`src/rtl/argum_pkg.sv`:
```
// Shared widths and types for the MAC / divider datapath.
// The divider states and its iteration-counter width live here as well.
package argum;

    localparam int size          = 8;
    localparam int DATA_OUT_size = 16;
    localparam int CNT_W         = $clog2(DATA_OUT_size);

    typedef enum logic [1:0] {
        IDLE,
        CALC,
        DONE
    } divmod_state_t;

endpackage

```
`src/rtl/divmod_step.sv`:
```
// One restoring-division step: shift a dividend bit into the partial
// remainder, subtract the divisor when it fits, and emit the quotient bit.
module divmod_step #(
    parameter int W = 8
) (
    input  logic [W:0]   prem,
    input  logic         nextBit,
    input  logic [W-1:0] divisor,
    output logic [W:0]   premNew,
    output logic         qBit
);

    logic [W+1:0] shifted;

    assign shifted = {prem, nextBit};
    assign qBit    = (shifted >= {2'b00, divisor});
    // After a successful subtract the result is below the divisor, so W+1 bits hold it.
    assign premNew = qBit ? (W+1)'(shifted - {2'b00, divisor}) : shifted[W:0];

endmodule

```
`src/rtl/divmod_seq.sv`:
```
// Sequential restoring divider, one quotient bit per clock, valid/ready on both sides.
// Defining DIVMOD_DBG_EN adds check1/check2 ports exposing partial remainder and counter.
module divmod_seq
    import argum::*;
(
    input  logic                     clock,
    input  logic                     reset_n,
    input  logic                     in_valid,
    output logic                     in_ready,
    input  logic [DATA_OUT_size-1:0] dividend,
    input  logic [size-1:0]          divisor,
    output logic                     out_valid,
    input  logic                     out_ready,
    output logic [DATA_OUT_size-1:0] quotient,
    output logic [size-1:0]          remainder,
    output logic                     div_zero
`ifdef DIVMOD_DBG_EN
    ,
    output logic [DATA_OUT_size-1:0] check1,
    output logic [DATA_OUT_size-1:0] check2
`endif
);

    divmod_state_t            stateReg;
    logic [DATA_OUT_size-1:0] shiftReg;
    logic [size-1:0]          divisorReg;
    logic [size:0]            premReg;
    logic [CNT_W-1:0]         cntReg;
    logic                     inReadyReg;
    logic                     outValidReg;
    logic [DATA_OUT_size-1:0] quotientReg;
    logic [size-1:0]          remainderReg;
    logic                     divZeroReg;

    logic [size:0]            premNew;
    logic                     qBit;

    divmod_step #(
        .W (size)
    ) stepInst (
        .prem    (premReg),
        .nextBit (shiftReg[DATA_OUT_size-1]),
        .divisor (divisorReg),
        .premNew (premNew),
        .qBit    (qBit)
    );

    always_ff @(posedge clock or negedge reset_n) begin
        if (!reset_n) begin
            stateReg     <= IDLE;
            shiftReg     <= '0;
            divisorReg   <= '0;
            premReg      <= '0;
            cntReg       <= '0;
            inReadyReg   <= 1'b1;
            outValidReg  <= 1'b0;
            quotientReg  <= '0;
            remainderReg <= '0;
            divZeroReg   <= 1'b0;
        end else begin
            case (stateReg)
                IDLE: begin
                    if (in_valid) begin
                        shiftReg   <= dividend;
                        divisorReg <= divisor;
                        premReg    <= '0;
                        cntReg     <= CNT_W'(DATA_OUT_size - 1);
                        inReadyReg <= 1'b0;
                        if (divisor == '0) begin
                            stateReg     <= DONE;
                            outValidReg  <= 1'b1;
                            quotientReg  <= '1;
                            remainderReg <= dividend[size-1:0];
                            divZeroReg   <= 1'b1;
                        end else begin
                            stateReg <= CALC;
                        end
                    end
                end
                CALC: begin
                    // Dividend bits leave at the top while quotient bits enter at the bottom.
                    premReg  <= premNew;
                    shiftReg <= {shiftReg[DATA_OUT_size-2:0], qBit};
                    if (cntReg == '0) begin
                        stateReg     <= DONE;
                        outValidReg  <= 1'b1;
                        quotientReg  <= {shiftReg[DATA_OUT_size-2:0], qBit};
                        remainderReg <= size'(premNew);
                        divZeroReg   <= 1'b0;
                    end else begin
                        cntReg <= cntReg - 1'b1;
                    end
                end
                DONE: begin
                    if (out_ready) begin
                        stateReg    <= IDLE;
                        outValidReg <= 1'b0;
                        inReadyReg  <= 1'b1;
                    end
                end
                default: stateReg <= IDLE;
            endcase
        end
    end

    assign in_ready  = inReadyReg;
    assign out_valid = outValidReg;
    assign quotient  = quotientReg;
    assign remainder = remainderReg;
    assign div_zero  = divZeroReg;

`ifdef DIVMOD_DBG_EN
    assign check1 = DATA_OUT_size'(premReg);
    assign check2 = DATA_OUT_size'(cntReg);
`endif

endmodule

```
`config.mk`:
```
export PLATFORM = ihp-sg13g2
export DESIGN_NAME = divmod_seq
export DESIGN_NICKNAME = d
export VERILOG_FILES = /design/src/rtl/argum_pkg.sv /design/src/rtl/divmod_step.sv /design/src/rtl/divmod_seq.sv
export SDC_FILE = /design/constraint.sdc
export NUM_CORES = 1
export LEC_CHECK = 0
export BUFFER_PORTS_ARGS = -buffer_cell sg13g2_buf_2
export CAP_MARGIN = 25
export CORE_ASPECT_RATIO = 0.5
export CORE_UTILIZATION = 58
export CTS_BUF_LIST = sg13g2_buf_8
export CTS_CLUSTER_DIAMETER = 120
export CTS_CLUSTER_SIZE = 6
export DETAILED_ROUTE_END_ITERATION = 8
export GPL_TIMING_DRIVEN = 0
export MAX_ROUTING_LAYER = Metal4
export PLACE_DENSITY = 0.88
export SKIP_CTS_REPAIR_TIMING = 1
export SYNTH_ARGS = -nofsm -noshare
export SYNTH_HDL_FRONTEND = slang
export SYNTH_HIERARCHICAL = 1
export SYNTH_SLANG_ARGS = --single-unit
```
`constraint.sdc`:
```
create_clock -name clock -period 1.9 [get_ports clock]
set_input_delay 0.38 -clock clock [delete_from_list [all_inputs] [get_ports clock]]
set_output_delay 0.38 -clock clock [all_outputs]
set_load 0.02 [all_outputs]
```
==> impl_metrics.py, run 1 <==
metrics = {
    "grt": {
        "grt_pass1_vias": 2882,
        "grt_max_degree": 17,
        "grt_use_total": 0.122,
        "antenna_found_initial": 0,
        "grt_pass1_wl_um": 20000,
        "overflow": 0,
    },
    "layout": {
        "nets": 443,
        "fillers": 451,
        "drive_gt1_frac": 0.201,
        "insertedDiodeCount": 0,
        "seqCellArea_sq_mm": 0.00323,
        "multi_input_area_sq_mm": 0.00278,
        "syn_to_final_growth_pct": 18.0,
    },
    "critical_path": {
        "worst-path-max-fanout": 6,
        "required_ps": 2010,
        "rrSetupSlack_ps": 120,
        "endpoint_kind": "register",
        "worstReg2RegStart": "shiftReg[15]$_DFFE_PN0P_",
        "cp-start-kind": "register",
        "cp_num_cells": 9,
        "reg2reg_to": "remainder[7]$_DFFE_PN0P_",
        "r2r_cells": 9,
        "crit_arrival_ps": 1890,
        "critPathMaxStageDelay_ps": 240,
        "path_cells": "nand2b_2 > a221oi_1 > a21oi_1 > o21ai_1 > and3_2 > a21oi_1 > xnor2_1 > mux2_1 > mux2_1",
        "critPathTopFamily": "compound AO/OA/AOI/OAI gates",
        "path_buf_inv": 0,
        "critPathSlowestCell": "a221oi_1",
        "setup.worst_path.class": "reg2reg",
    },
    "timing": {
        "setup_slack_ps": 115,
        "setup_violations": 0,
        "tightest_slew_ps": 269,
        "finalClockSkew_ps": 4.16,
        "period_needed_ps": 1780,
        "rsz0062_at_grt": "no",
        "timing.final.crit_share": 0.939,
        "relSlewSlack": 0.893,
        "hold_viol": 0,
        "fin_tns_setup_ps": 0,
        "drv_fanout": 1,
        "max_freq_mhz": 560,
        "maxSlewViolCount": 0,
    },
    "clock_network": {
        "clockBufferDepth": 2,
        "clkTransAtPathRegs_ps": 30,
        "cts_max_level": 4,
        "tritoncts": "built",
        "cts_buffers": 17,
        "clock_sinks": 66,
        "clock_latency_ps": 230,
        "clockRootBuffer": "buf_8",
    },
    "place": {
        "gp_congestion": 0.564,
        "dp_hpwl_um": 9530,
        "pre_cts_slack_ps": 37.0,
        "port_buffers": 54,
    },
    "synth": {
        "synth.most_common_cell": "mux2_1",
        "netlist_area_sq_mm": 0.00628,
        "yosysTopAreaCellShare": 0.515,
        "synth_seq_cells": 66,
        "synthTopCellsByArea": "dfrbpq_1 (51%), mux2_1 (21%), nand2b_1 (3.5%), a22oi_1 (2.9%), xnor2_1 (2.8%)",
        "syn_inst": 319,
        "syn_nets": 347,
        "synth_warnings": 4,
        "ys_seq_area_frac": 0.515,
        "synth_common_cells": "mux2_1 (72), dfrbpq_1 (66), nand2b_1 (24)",
        "yosys.area.top_type": "dfrbpq_1",
        "syn_avg_cell_area_sq_um": 19.7,
        "synthFlopType": "dfrbpq_1",
        "yosys.cell_types.count": 34,
    },
    "power": {
        "ir_worst_vdd_uv": 5700,
        "combPwrFrac": 0.404,
        "p_clk_frac": 0.152,
        "powerDensity_mw_per_mm2": 972,
        "p_int_mw": 4.97,
        "p_seq_frac": 0.444,
        "p_sw_mw": 2.24,
        "p_leak_nw": 254,
        "switching_share": 0.311,
    },
    "floorplanning": {
        "io_pins": 55,
        "taps": 0,
        "die-area_sq_mm": 0.0198,
        "dieHeight_um": 109,
        "core_region_area_sq_mm": 0.0105,
        "die_w_um": 182,
        "row_count": 19,
        "start_util": 0.596,
    },
    "routing": {
        "first_pass_iters": 4,
        "finalWirelength_um": 12600,
        "viasPerCell": 6.66,
        "drc": 0,
        "ant_nets": 0,
        "drt_iter0_drc": 238,
        "wl_per_cell_um": 29.5,
        "vias": 2844,
    },
    "min_path": {
        "min_path_type": "reg2reg",
        "holdPathStages": 2,
        "min_to": "premReg[6]$_DFFE_PN0P_",
        "hold_start": "premReg[6]$_DFFE_PN0P_",
    },
    "job": {
        "maxCapViolCount": 0,
    },
    "outcome": {
        "violations": "max-fanout violations",
        "status": "finished with violations",
    },
}
worst reg2reg max path, stage by stage (launching register included):
cell      delay (ps)
dfrbpq_1         220
nand2b_2         180
a221oi_1         240
a21oi_1          130
o21ai_1          160
and3_2           220
a21oi_1           60
xnor2_1          170
mux2_1           160
mux2_1           120
cell type report:
type	instances	share of cell area
Sequential cell	66	0.436
Inverter	23	0.0179
Timing Repair Buffer	77	0.0886
Clock buffer	17	0.0541
Buffer	13	0.0181
Clock inverter	14	0.0103
Multi-Input combinational cell	217	0.375
worst max-delay path by stage:
stage | from | end | slack, ps
after global placement | shiftReg[15]$_DFFE_PN0P_ | remainder[7]$_DFFE_PN0P_ | 260
after CTS | shiftReg[15]$_DFFE_PN0P_ | remainder[7]$_DFFE_PN0P_ | 120
after global routing | shiftReg[15]$_DFFE_PN0P_ | remainder[3]$_DFFE_PN0P_ | 7
after floorplan | shiftReg[15]$_DFFE_PN0P_ | remainder[7]$_DFFE_PN0P_ | 480
final | shiftReg[15]$_DFFE_PN0P_ | remainder[7]$_DFFE_PN0P_ | 120
after detailed placement | divisor[2] | remainder[7]$_DFFE_PN0P_ | 40
power groups by stage:
stage          Clock (mW)  Sequential, mW  Combinational (mW)
3_3_place_gp            0            3.16                2.62
4_1_cts              1.10            3.20                2.87
5_1_grt              1.17            3.26                3.17
2_1_floorplan           0            3.23                1.99
3_5_place_dp            0            3.20                2.83
6_report             1.10            3.20                2.91
registers in the layout, indices dropped and copies added, names as in the netlist:
name / count
quotient: 16
shiftReg: 16
premReg: 9
divisorReg: 8
remainder: 8
cntReg: 4
stateReg: 2
div_zero: 1
in_ready: 1
out_valid: 1
metal layers:
layer / up-vias / wire length [um] / global-route usage
Metal5: - / 0 / -
Metal4: 0 / 683 / 0.00318
Metal3: 139 / 5000 / 0.123
Metal2: 1330 / 6930 / 0.239
Metal1: 1375 / - / -
metrics by stage:
step           instance area (sq um)  hold WS, ps   util  cells  total power [mW]
2_1_floorplan                   6280          279      -    319              5.22
3_3_place_gp                    6770          292  0.642    373              5.78
3_5_place_dp                    6930          298  0.657    394              6.03
4_1_cts                         7400          307  0.702    425              7.17
5_1_grt                         7420          326  0.703    427              7.60
6_report                        7420          313  0.703    427              7.21
placed cells by master (no fill, tap or decap):
cell / n
a21o_1: 6
a21oi_1: 7
a221oi_1: 3
a22oi_1: 17
and2_1: 2
and3_2: 1
and4_1: 2
buf_1: 30
buf_2: 58
buf_8: 19
dfrbpq_1: 66
inv_1: 35
inv_2: 1
inv_4: 1
mux2_1: 72
mux2_2: 1
nand2_1: 17
nand2_2: 1
nand2b_1: 24
nand2b_2: 1
nand3_1: 8
nand3b_1: 1
nand4_1: 1
nor2_1: 12
nor2b_1: 4
nor2b_2: 1
nor3_1: 3
nor4_1: 2
nor4_2: 2
o21ai_1: 12
or2_1: 3
or3_1: 1
xnor2_1: 12
xor2_1: 1
cells by family after synthesis:
logic type      share of synthesized area
simple gates                        0.126
mux                                 0.211
flops                               0.515
compound gates                     0.0759
buf+inv                            0.0425
xor+xnor                           0.0300
Power figures use the tool's default switching activity.
==> run 2, diff against run 1 <==
Settings changed: ABC_AREA from default to 1.
==> run 2 against run 1 <==
  * The flow still finishes with violations (max-fanout violations)
  * Utilization grew 1.7 points
  * Register-to-register slack improved by 50 ps
  * Total power decreased by 0.38%
  * Sequential power is 3% lower
  * Die area is 0.26% higher
  * Sequential share of layout area decreased by 0.94 points
  * Sequential cell count stayed put
  * Largest power group unchanged
  * Highest routed layer unchanged
==> impl_metrics.py, run 2 <==
metrics = {
    "critical_path": {
        "endpoint_kind": "register",
        "cp-start-kind": "register",
        "worst-path-max-fanout": 8,
        "required_ps": 2000,
        "setup.worst_path.class": "reg2reg",
        "crit_arrival_ps": 1840,
    },
    "power": {
        "finalPower_mw": 7.18,
        "p_sw_mw": 2.47,
        "combPwrFrac": 0.417,
        "p_seq_frac": 0.432,
        "p_clk_frac": 0.151,
        "switching_share": 0.344,
        "p_int_mw": 4.71,
        "p_leak_nw": 242,
        "ir_worst_vdd_uv": 7730,
        "powerDensity_mw_per_mm2": 945,
    },
    "place": {
        "port_buffers": 54,
        "gp_congestion": 0.601,
        "dp_hpwl_um": 9960,
        "pre_cts_slack_ps": -64.5,
    },
    "floorplanning": {
        "die-area_sq_mm": 0.0198,
        "start_util": 0.598,
        "io_pins": 55,
        "dieHeight_um": 109,
        "taps": 0,
        "die_w_um": 182,
        "core_region_area_sq_mm": 0.0105,
        "row_count": 19,
    },
    "routing": {
        "wl_metal3_um": 5840,
        "vias": 3202,
        "drc": 0,
        "metal2Wirelength_um": 6620,
        "topRoutingLayerUsed": "Metal4",
        "drt_iter0_drc": 193,
        "viasPerCell": 5.80,
        "wl_metal4_um": 582,
        "ant_nets": 0,
        "wl_per_cell_um": 23.6,
        "first_pass_iters": 4,
        "finalWirelength_um": 13000,
    },
    "clock_network": {
        "clock_sinks": 66,
        "cts_max_level": 4,
        "clockRootBuffer": "buf_8",
        "clkTransAtPathRegs_ps": 30,
        "clock_latency_ps": 220,
        "cts_buffers": 17,
        "clockBufferDepth": 2,
        "tritoncts": "built",
    },
    "synth": {
        "synth_warnings": 4,
        "syn_inst": 429,
        "synthFlopType": "dfrbpq_1",
        "synthTopCellsByArea": "dfrbpq_1 (51%), nand2_1 (15%), o21ai_1 (8.2%), nand3_1 (4.6%), inv_1 (4.1%)",
        "synth_seq_cells": 66,
        "syn_avg_cell_area_sq_um": 14.7,
        "synth_common_cells": "nand2_1 (130), dfrbpq_1 (66), o21ai_1 (57)",
        "syn_nets": 457,
        "yosys.area.top_type": "dfrbpq_1",
        "ys_seq_area_frac": 0.513,
        "netlist_area_sq_mm": 0.00631,
        "yosysTopAreaCellShare": 0.513,
        "yosys.cell_types.count": 26,
        "synth.most_common_cell": "nand2_1",
    },
    "timing": {
        "max_freq_mhz": 575,
        "maxSlewViolCount": 0,
        "drv_fanout": 1,
        "rsz0062_at_grt": "yes",
        "tightest_slew_ps": 249,
        "relSlewSlack": 0.901,
        "holdWs_ps": 287,
        "hold_viol": 0,
        "setup_violations": 0,
        "finalClockSkew_ps": 2.90,
        "timing.final.crit_share": 0.916,
        "fin_tns_setup_ps": 0,
        "period_needed_ps": 1740,
        "setup_slack_ps": 161,
    },
    "layout": {
        "fillers": 456,
        "drive_gt1_frac": 0.203,
        "final_common_cell": "nand2_1",
        "insertedDiodeCount": 0,
        "nets": 568,
        "syn_to_final_growth_pct": 20.5,
        "layout_common_cells": "nand2_1 (127), dfrbpq_1 (62), inv_1 (61)",
    },
    "grt": {
        "grt_pass1_vias": 3163,
        "grt_max_degree": 17,
        "antenna_found_initial": 0,
        "overflow": 0,
        "grt_use_total": 0.124,
        "grt_pass1_wl_um": 20300,
    },
    "outcome": {
        "status": "finished with violations",
        "violations": "max-fanout violations",
    },
    "min_path": {
        "min_path_type": "reg2reg",
    },
    "job": {
        "maxCapViolCount": 0,
    },
}
-- run 2: power groups by stage --
stage	Combinational, mW	Clock, mW	Sequential (mW)
final	2.99	1.09	3.10
after detailed placement	2.80	0	3.11
after global routing	3.29	1.16	3.15
after CTS	2.84	1.10	3.09
after floorplan	1.81	0	3.20
after global placement	2.56	0	3.09
-- run 2: final timing paths --
check	start	endpoint	slack, ps	depth (start not counted)
max	divisorReg[1]$_DFFE_PN0P_	remainder[7]$_DFFE_PN0P_	160	21
min	quotient[5]$_DFFE_PN0P_	quotient[5]$_DFFE_PN0P_	290	2
max reg2reg	divisorReg[1]$_DFFE_PN0P_	remainder[7]$_DFFE_PN0P_	160	21
min reg2reg	quotient[5]$_DFFE_PN0P_	quotient[5]$_DFFE_PN0P_	290	2
max in group asynchronous	reset_n	premReg[2]$_DFFE_PN0P_	840	4
min in group asynchronous	reset_n	remainder[7]$_DFFE_PN0P_	670	3
-- run 2: kinds of logic after synthesis --
group | Yosys count | share of synthesized area
buf+inv | 70 | 0.0837
xor+xnor | 10 | 0.0230
simple gates | 209 | 0.262
compound gates | 67 | 0.0978
mux | 7 | 0.0201
flops | 66 | 0.513
-- run 2: metrics by stage --
step / area [sq um] / instances / util
global route: 7600 / 552 / 0.720
floorplan: 6310 / 429 / -
CTS: 7490 / 544 / 0.710
finish: 7600 / 552 / 0.720
detailed placement: 7010 / 513 / 0.665
global placement: 6790 / 483 / 0.644
-- run 2: metal layers --
| metal | up-vias | global-route usage |
|---|---|---|
| Metal1 | 1644 | - |
| Metal2 | 1454 | 0.219 |
| Metal3 | 104 | 0.146 |
| Metal4 | 0 | 0 |
| Metal5 | - | - |
-- run 2: final cells by class --
type / count / area, sq um / area share
Sequential cell: 66 / 3240 / 0.427
Multi-Input combinational cell: 293 / 2570 / 0.338
Timing Repair Buffer: 92 / 784 / 0.103
Clock buffer: 17 / 401 / 0.0528
Inverter: 52 / 296 / 0.0389
Buffer: 18 / 234 / 0.0308
Clock inverter: 14 / 76.2 / 0.0100
-- run 2: critical path: stages, from the launching register on --
cell,delay [ps]
dfrbpq_2,190
inv_2,40
nor2_2,60
o21ai_1,90
nand2_1,50
nand2_2,60
nand2_2,40
nand2_2,70
nand2_2,50
nand2_2,50
nand3_1,60
nand2_2,60
nand2_2,50
nand3_1,110
buf_8,120
buf_16,70
buf_8,80
a21oi_2,80
inv_2,50
o21ai_1,80
nand3_1,100
nand2_1,60
==> run 3, diff against run 2 <==
Settings changed: CORE_ASPECT_RATIO 0.5 to 1.75.
==> run 3 against run 2 <==
  * The flow still finishes with violations (max-fanout violations)
  * Die area shrank 0.78%
  * Non-clock buffer count grew 5
  * Total power shrank 0.67%
  * Cell area grew 0.62%
  * Sequential share of layout area shrank 0.26 points
  * Critical path type unchanged
  * Largest cell class unchanged
==> impl_metrics.py, run 3 (synthesis gave the netlist of run 2 again) <==
metrics = {
    "outcome": {
        "status": "finished with violations",
        "violations": "max-fanout violations",
    },
    "timing": {
        "timing.final.crit_share": 0.964,
        "holdWs_ps": 282,
        "max_freq_mhz": 546,
        "finalClockSkew_ps": 6.01,
        "relSlewSlack": 0.905,
        "fin_tns_setup_ps": 0,
        "maxSlewViolCount": 0,
        "setup_slack_ps": 67.9,
        "setup_violations": 0,
        "drv_fanout": 1,
        "tightest_slew_ps": 239,
        "hold_viol": 0,
        "period_needed_ps": 1830,
    },
    "place": {
        "gp_congestion": 0.580,
        "port_buffers": 54,
        "dp_hpwl_um": 9470,
        "pre_cts_slack_ps": -127,
        "place_inst": 512,
    },
    "floorplanning": {
        "dieHeight_um": 173,
        "core_region_area_sq_mm": 0.0106,
        "die-area_sq_mm": 0.0197,
        "row_count": 36,
        "start_util": 0.592,
        "die_w_um": 114,
        "taps": 0,
        "io_pins": 55,
    },
    "routing": {
        "drt_iter0_drc": 182,
        "ant_nets": 0,
        "wl_metal3_um": 4200,
        "vias": 3110,
        "first_pass_iters": 4,
        "wl_per_cell_um": 21.8,
        "finalWirelength_um": 12100,
        "drc": 0,
        "wl_metal4_um": 719,
        "viasPerCell": 5.58,
        "topRoutingLayerUsed": "Metal4",
        "metal2Wirelength_um": 7190,
    },
    "grt": {
        "grt_pass1_wl_um": 19300,
        "antenna_found_initial": 0,
        "grt_pass1_vias": 3059,
        "overflow": 0,
        "grt_max_degree": 17,
        "grt_use_total": 0.123,
    },
    "power": {
        "powerDensity_mw_per_mm2": 933,
        "p_leak_nw": 244,
        "ir_worst_vdd_uv": 10200,
    },
    "clock_network": {
        "clockRootBuffer": "buf_8",
        "clockBufferDepth": 2,
        "tritoncts": "built",
        "clock_latency_ps": 230,
        "clock_sinks": 66,
        "clkTransAtPathRegs_ps": 30,
        "cts_buffers": 17,
        "cts_max_level": 4,
    },
    "min_path": {
        "min_to": "quotient[2]$_DFFE_PN0P_",
        "hold_start": "quotient[2]$_DFFE_PN0P_",
        "holdPathStages": 2,
        "min_path_type": "reg2reg",
    },
    "critical_path": {
        "required_ps": 2010,
        "worst-path-max-fanout": 8,
        "crit_arrival_ps": 1940,
        "endpoint_kind": "register",
        "r2r_cells": 21,
        "reg2reg_to": "remainder[7]$_DFFE_PN0P_",
        "worstReg2RegStart": "divisorReg[1]$_DFFE_PN0P_",
        "rrSetupSlack_ps": 70,
        "setup.worst_path.class": "reg2reg",
        "cp-start-kind": "register",
    },
    "layout": {
        "instances_no_fill": 557,
        "syn_to_final_growth_pct": 21.2,
        "final_common_cell": "nand2_1",
        "multi_input_area_sq_mm": 0.00256,
        "drive_gt1_frac": 0.199,
        "layout_common_cells": "nand2_1 (128), dfrbpq_1 (62), inv_1 (61)",
        "nets": 573,
        "seqCellArea_sq_mm": 0.00324,
        "insertedDiodeCount": 0,
        "finish.utilization": 0.718,
        "fillers": 482,
    },
    "job": {
        "maxCapViolCount": 0,
    },
}
-- run 3: worst max-delay path by stage --
stage | to | from | slack [ps] | cells past startpoint
2_1_floorplan | remainder[7]$_DFFE_PN0P_ | divisorReg[0]$_DFFE_PN0P_ | 360 | 20
3_3_place_gp | remainder[7]$_DFFE_PN0P_ | divisorReg[0]$_DFFE_PN0P_ | 140 | 20
3_5_place_dp | remainder[7]$_DFFE_PN0P_ | divisorReg[0]$_DFFE_PN0P_ | -130 | 21
4_1_cts | remainder[7]$_DFFE_PN0P_ | divisorReg[0]$_DFFE_PN0P_ | -160 | 21
5_1_grt | remainder[6]$_DFFE_PN0P_ | shiftReg[15]$_DFFE_PN0P_ | -40 | 21
6_report | remainder[7]$_DFFE_PN0P_ | divisorReg[1]$_DFFE_PN0P_ | 70 | 21
-- run 3: stage by stage --
stage,area [sq um],power (mW)
finish,7640,7.13
floorplan,6310,5.01
detailed placement,7010,5.85
global placement,6790,5.61
global route,7640,7.60
CTS,7480,6.95
-- run 3: routing by layer --
metal   GRT usage  vias to the layer above
Metal1          -                     1652
Metal2      0.250                     1343
Metal3      0.114                      115
Metal4    0.00784                        0
Metal5          -                        -
-- run 3: cell type report --
| class | instances | area share |
|---|---|---|
| sequential | 66 | 0.424 |
| multi-input combinational | 293 | 0.334 |
| timing repair buffer | 97 | 0.109 |
| clock buffer | 17 | 0.0525 |
| inverter | 52 | 0.0392 |
| buffer | 18 | 0.0306 |
| clock inverter | 14 | 0.00997 |
-- run 3: worst max-delay path: stages, from the launching register on --
cell and delay [ps]:
dfrbpq_2 200, inv_4 30, nor2_2 60, o21ai_1 120, nand2_1 70, nand2_2 60
nand2_2 40, nand2_2 60, nand2_2 40, nand2_2 60, nand3_1 70, nand2_2 50
nand2_2 50, nand3_1 110, buf_8 120, buf_16 70, buf_8 80, a21oi_2 80
inv_2 40, o21ai_1 120, nand3_1 120, nand2_1 50
-- run 3: power by group --
part           internal [mW]  total (mW)  switching, mW
combinational           1.25        2.96           1.71
clock                  0.672        1.08          0.406
sequential              2.84        3.10          0.252
total                   4.77        7.13           2.36
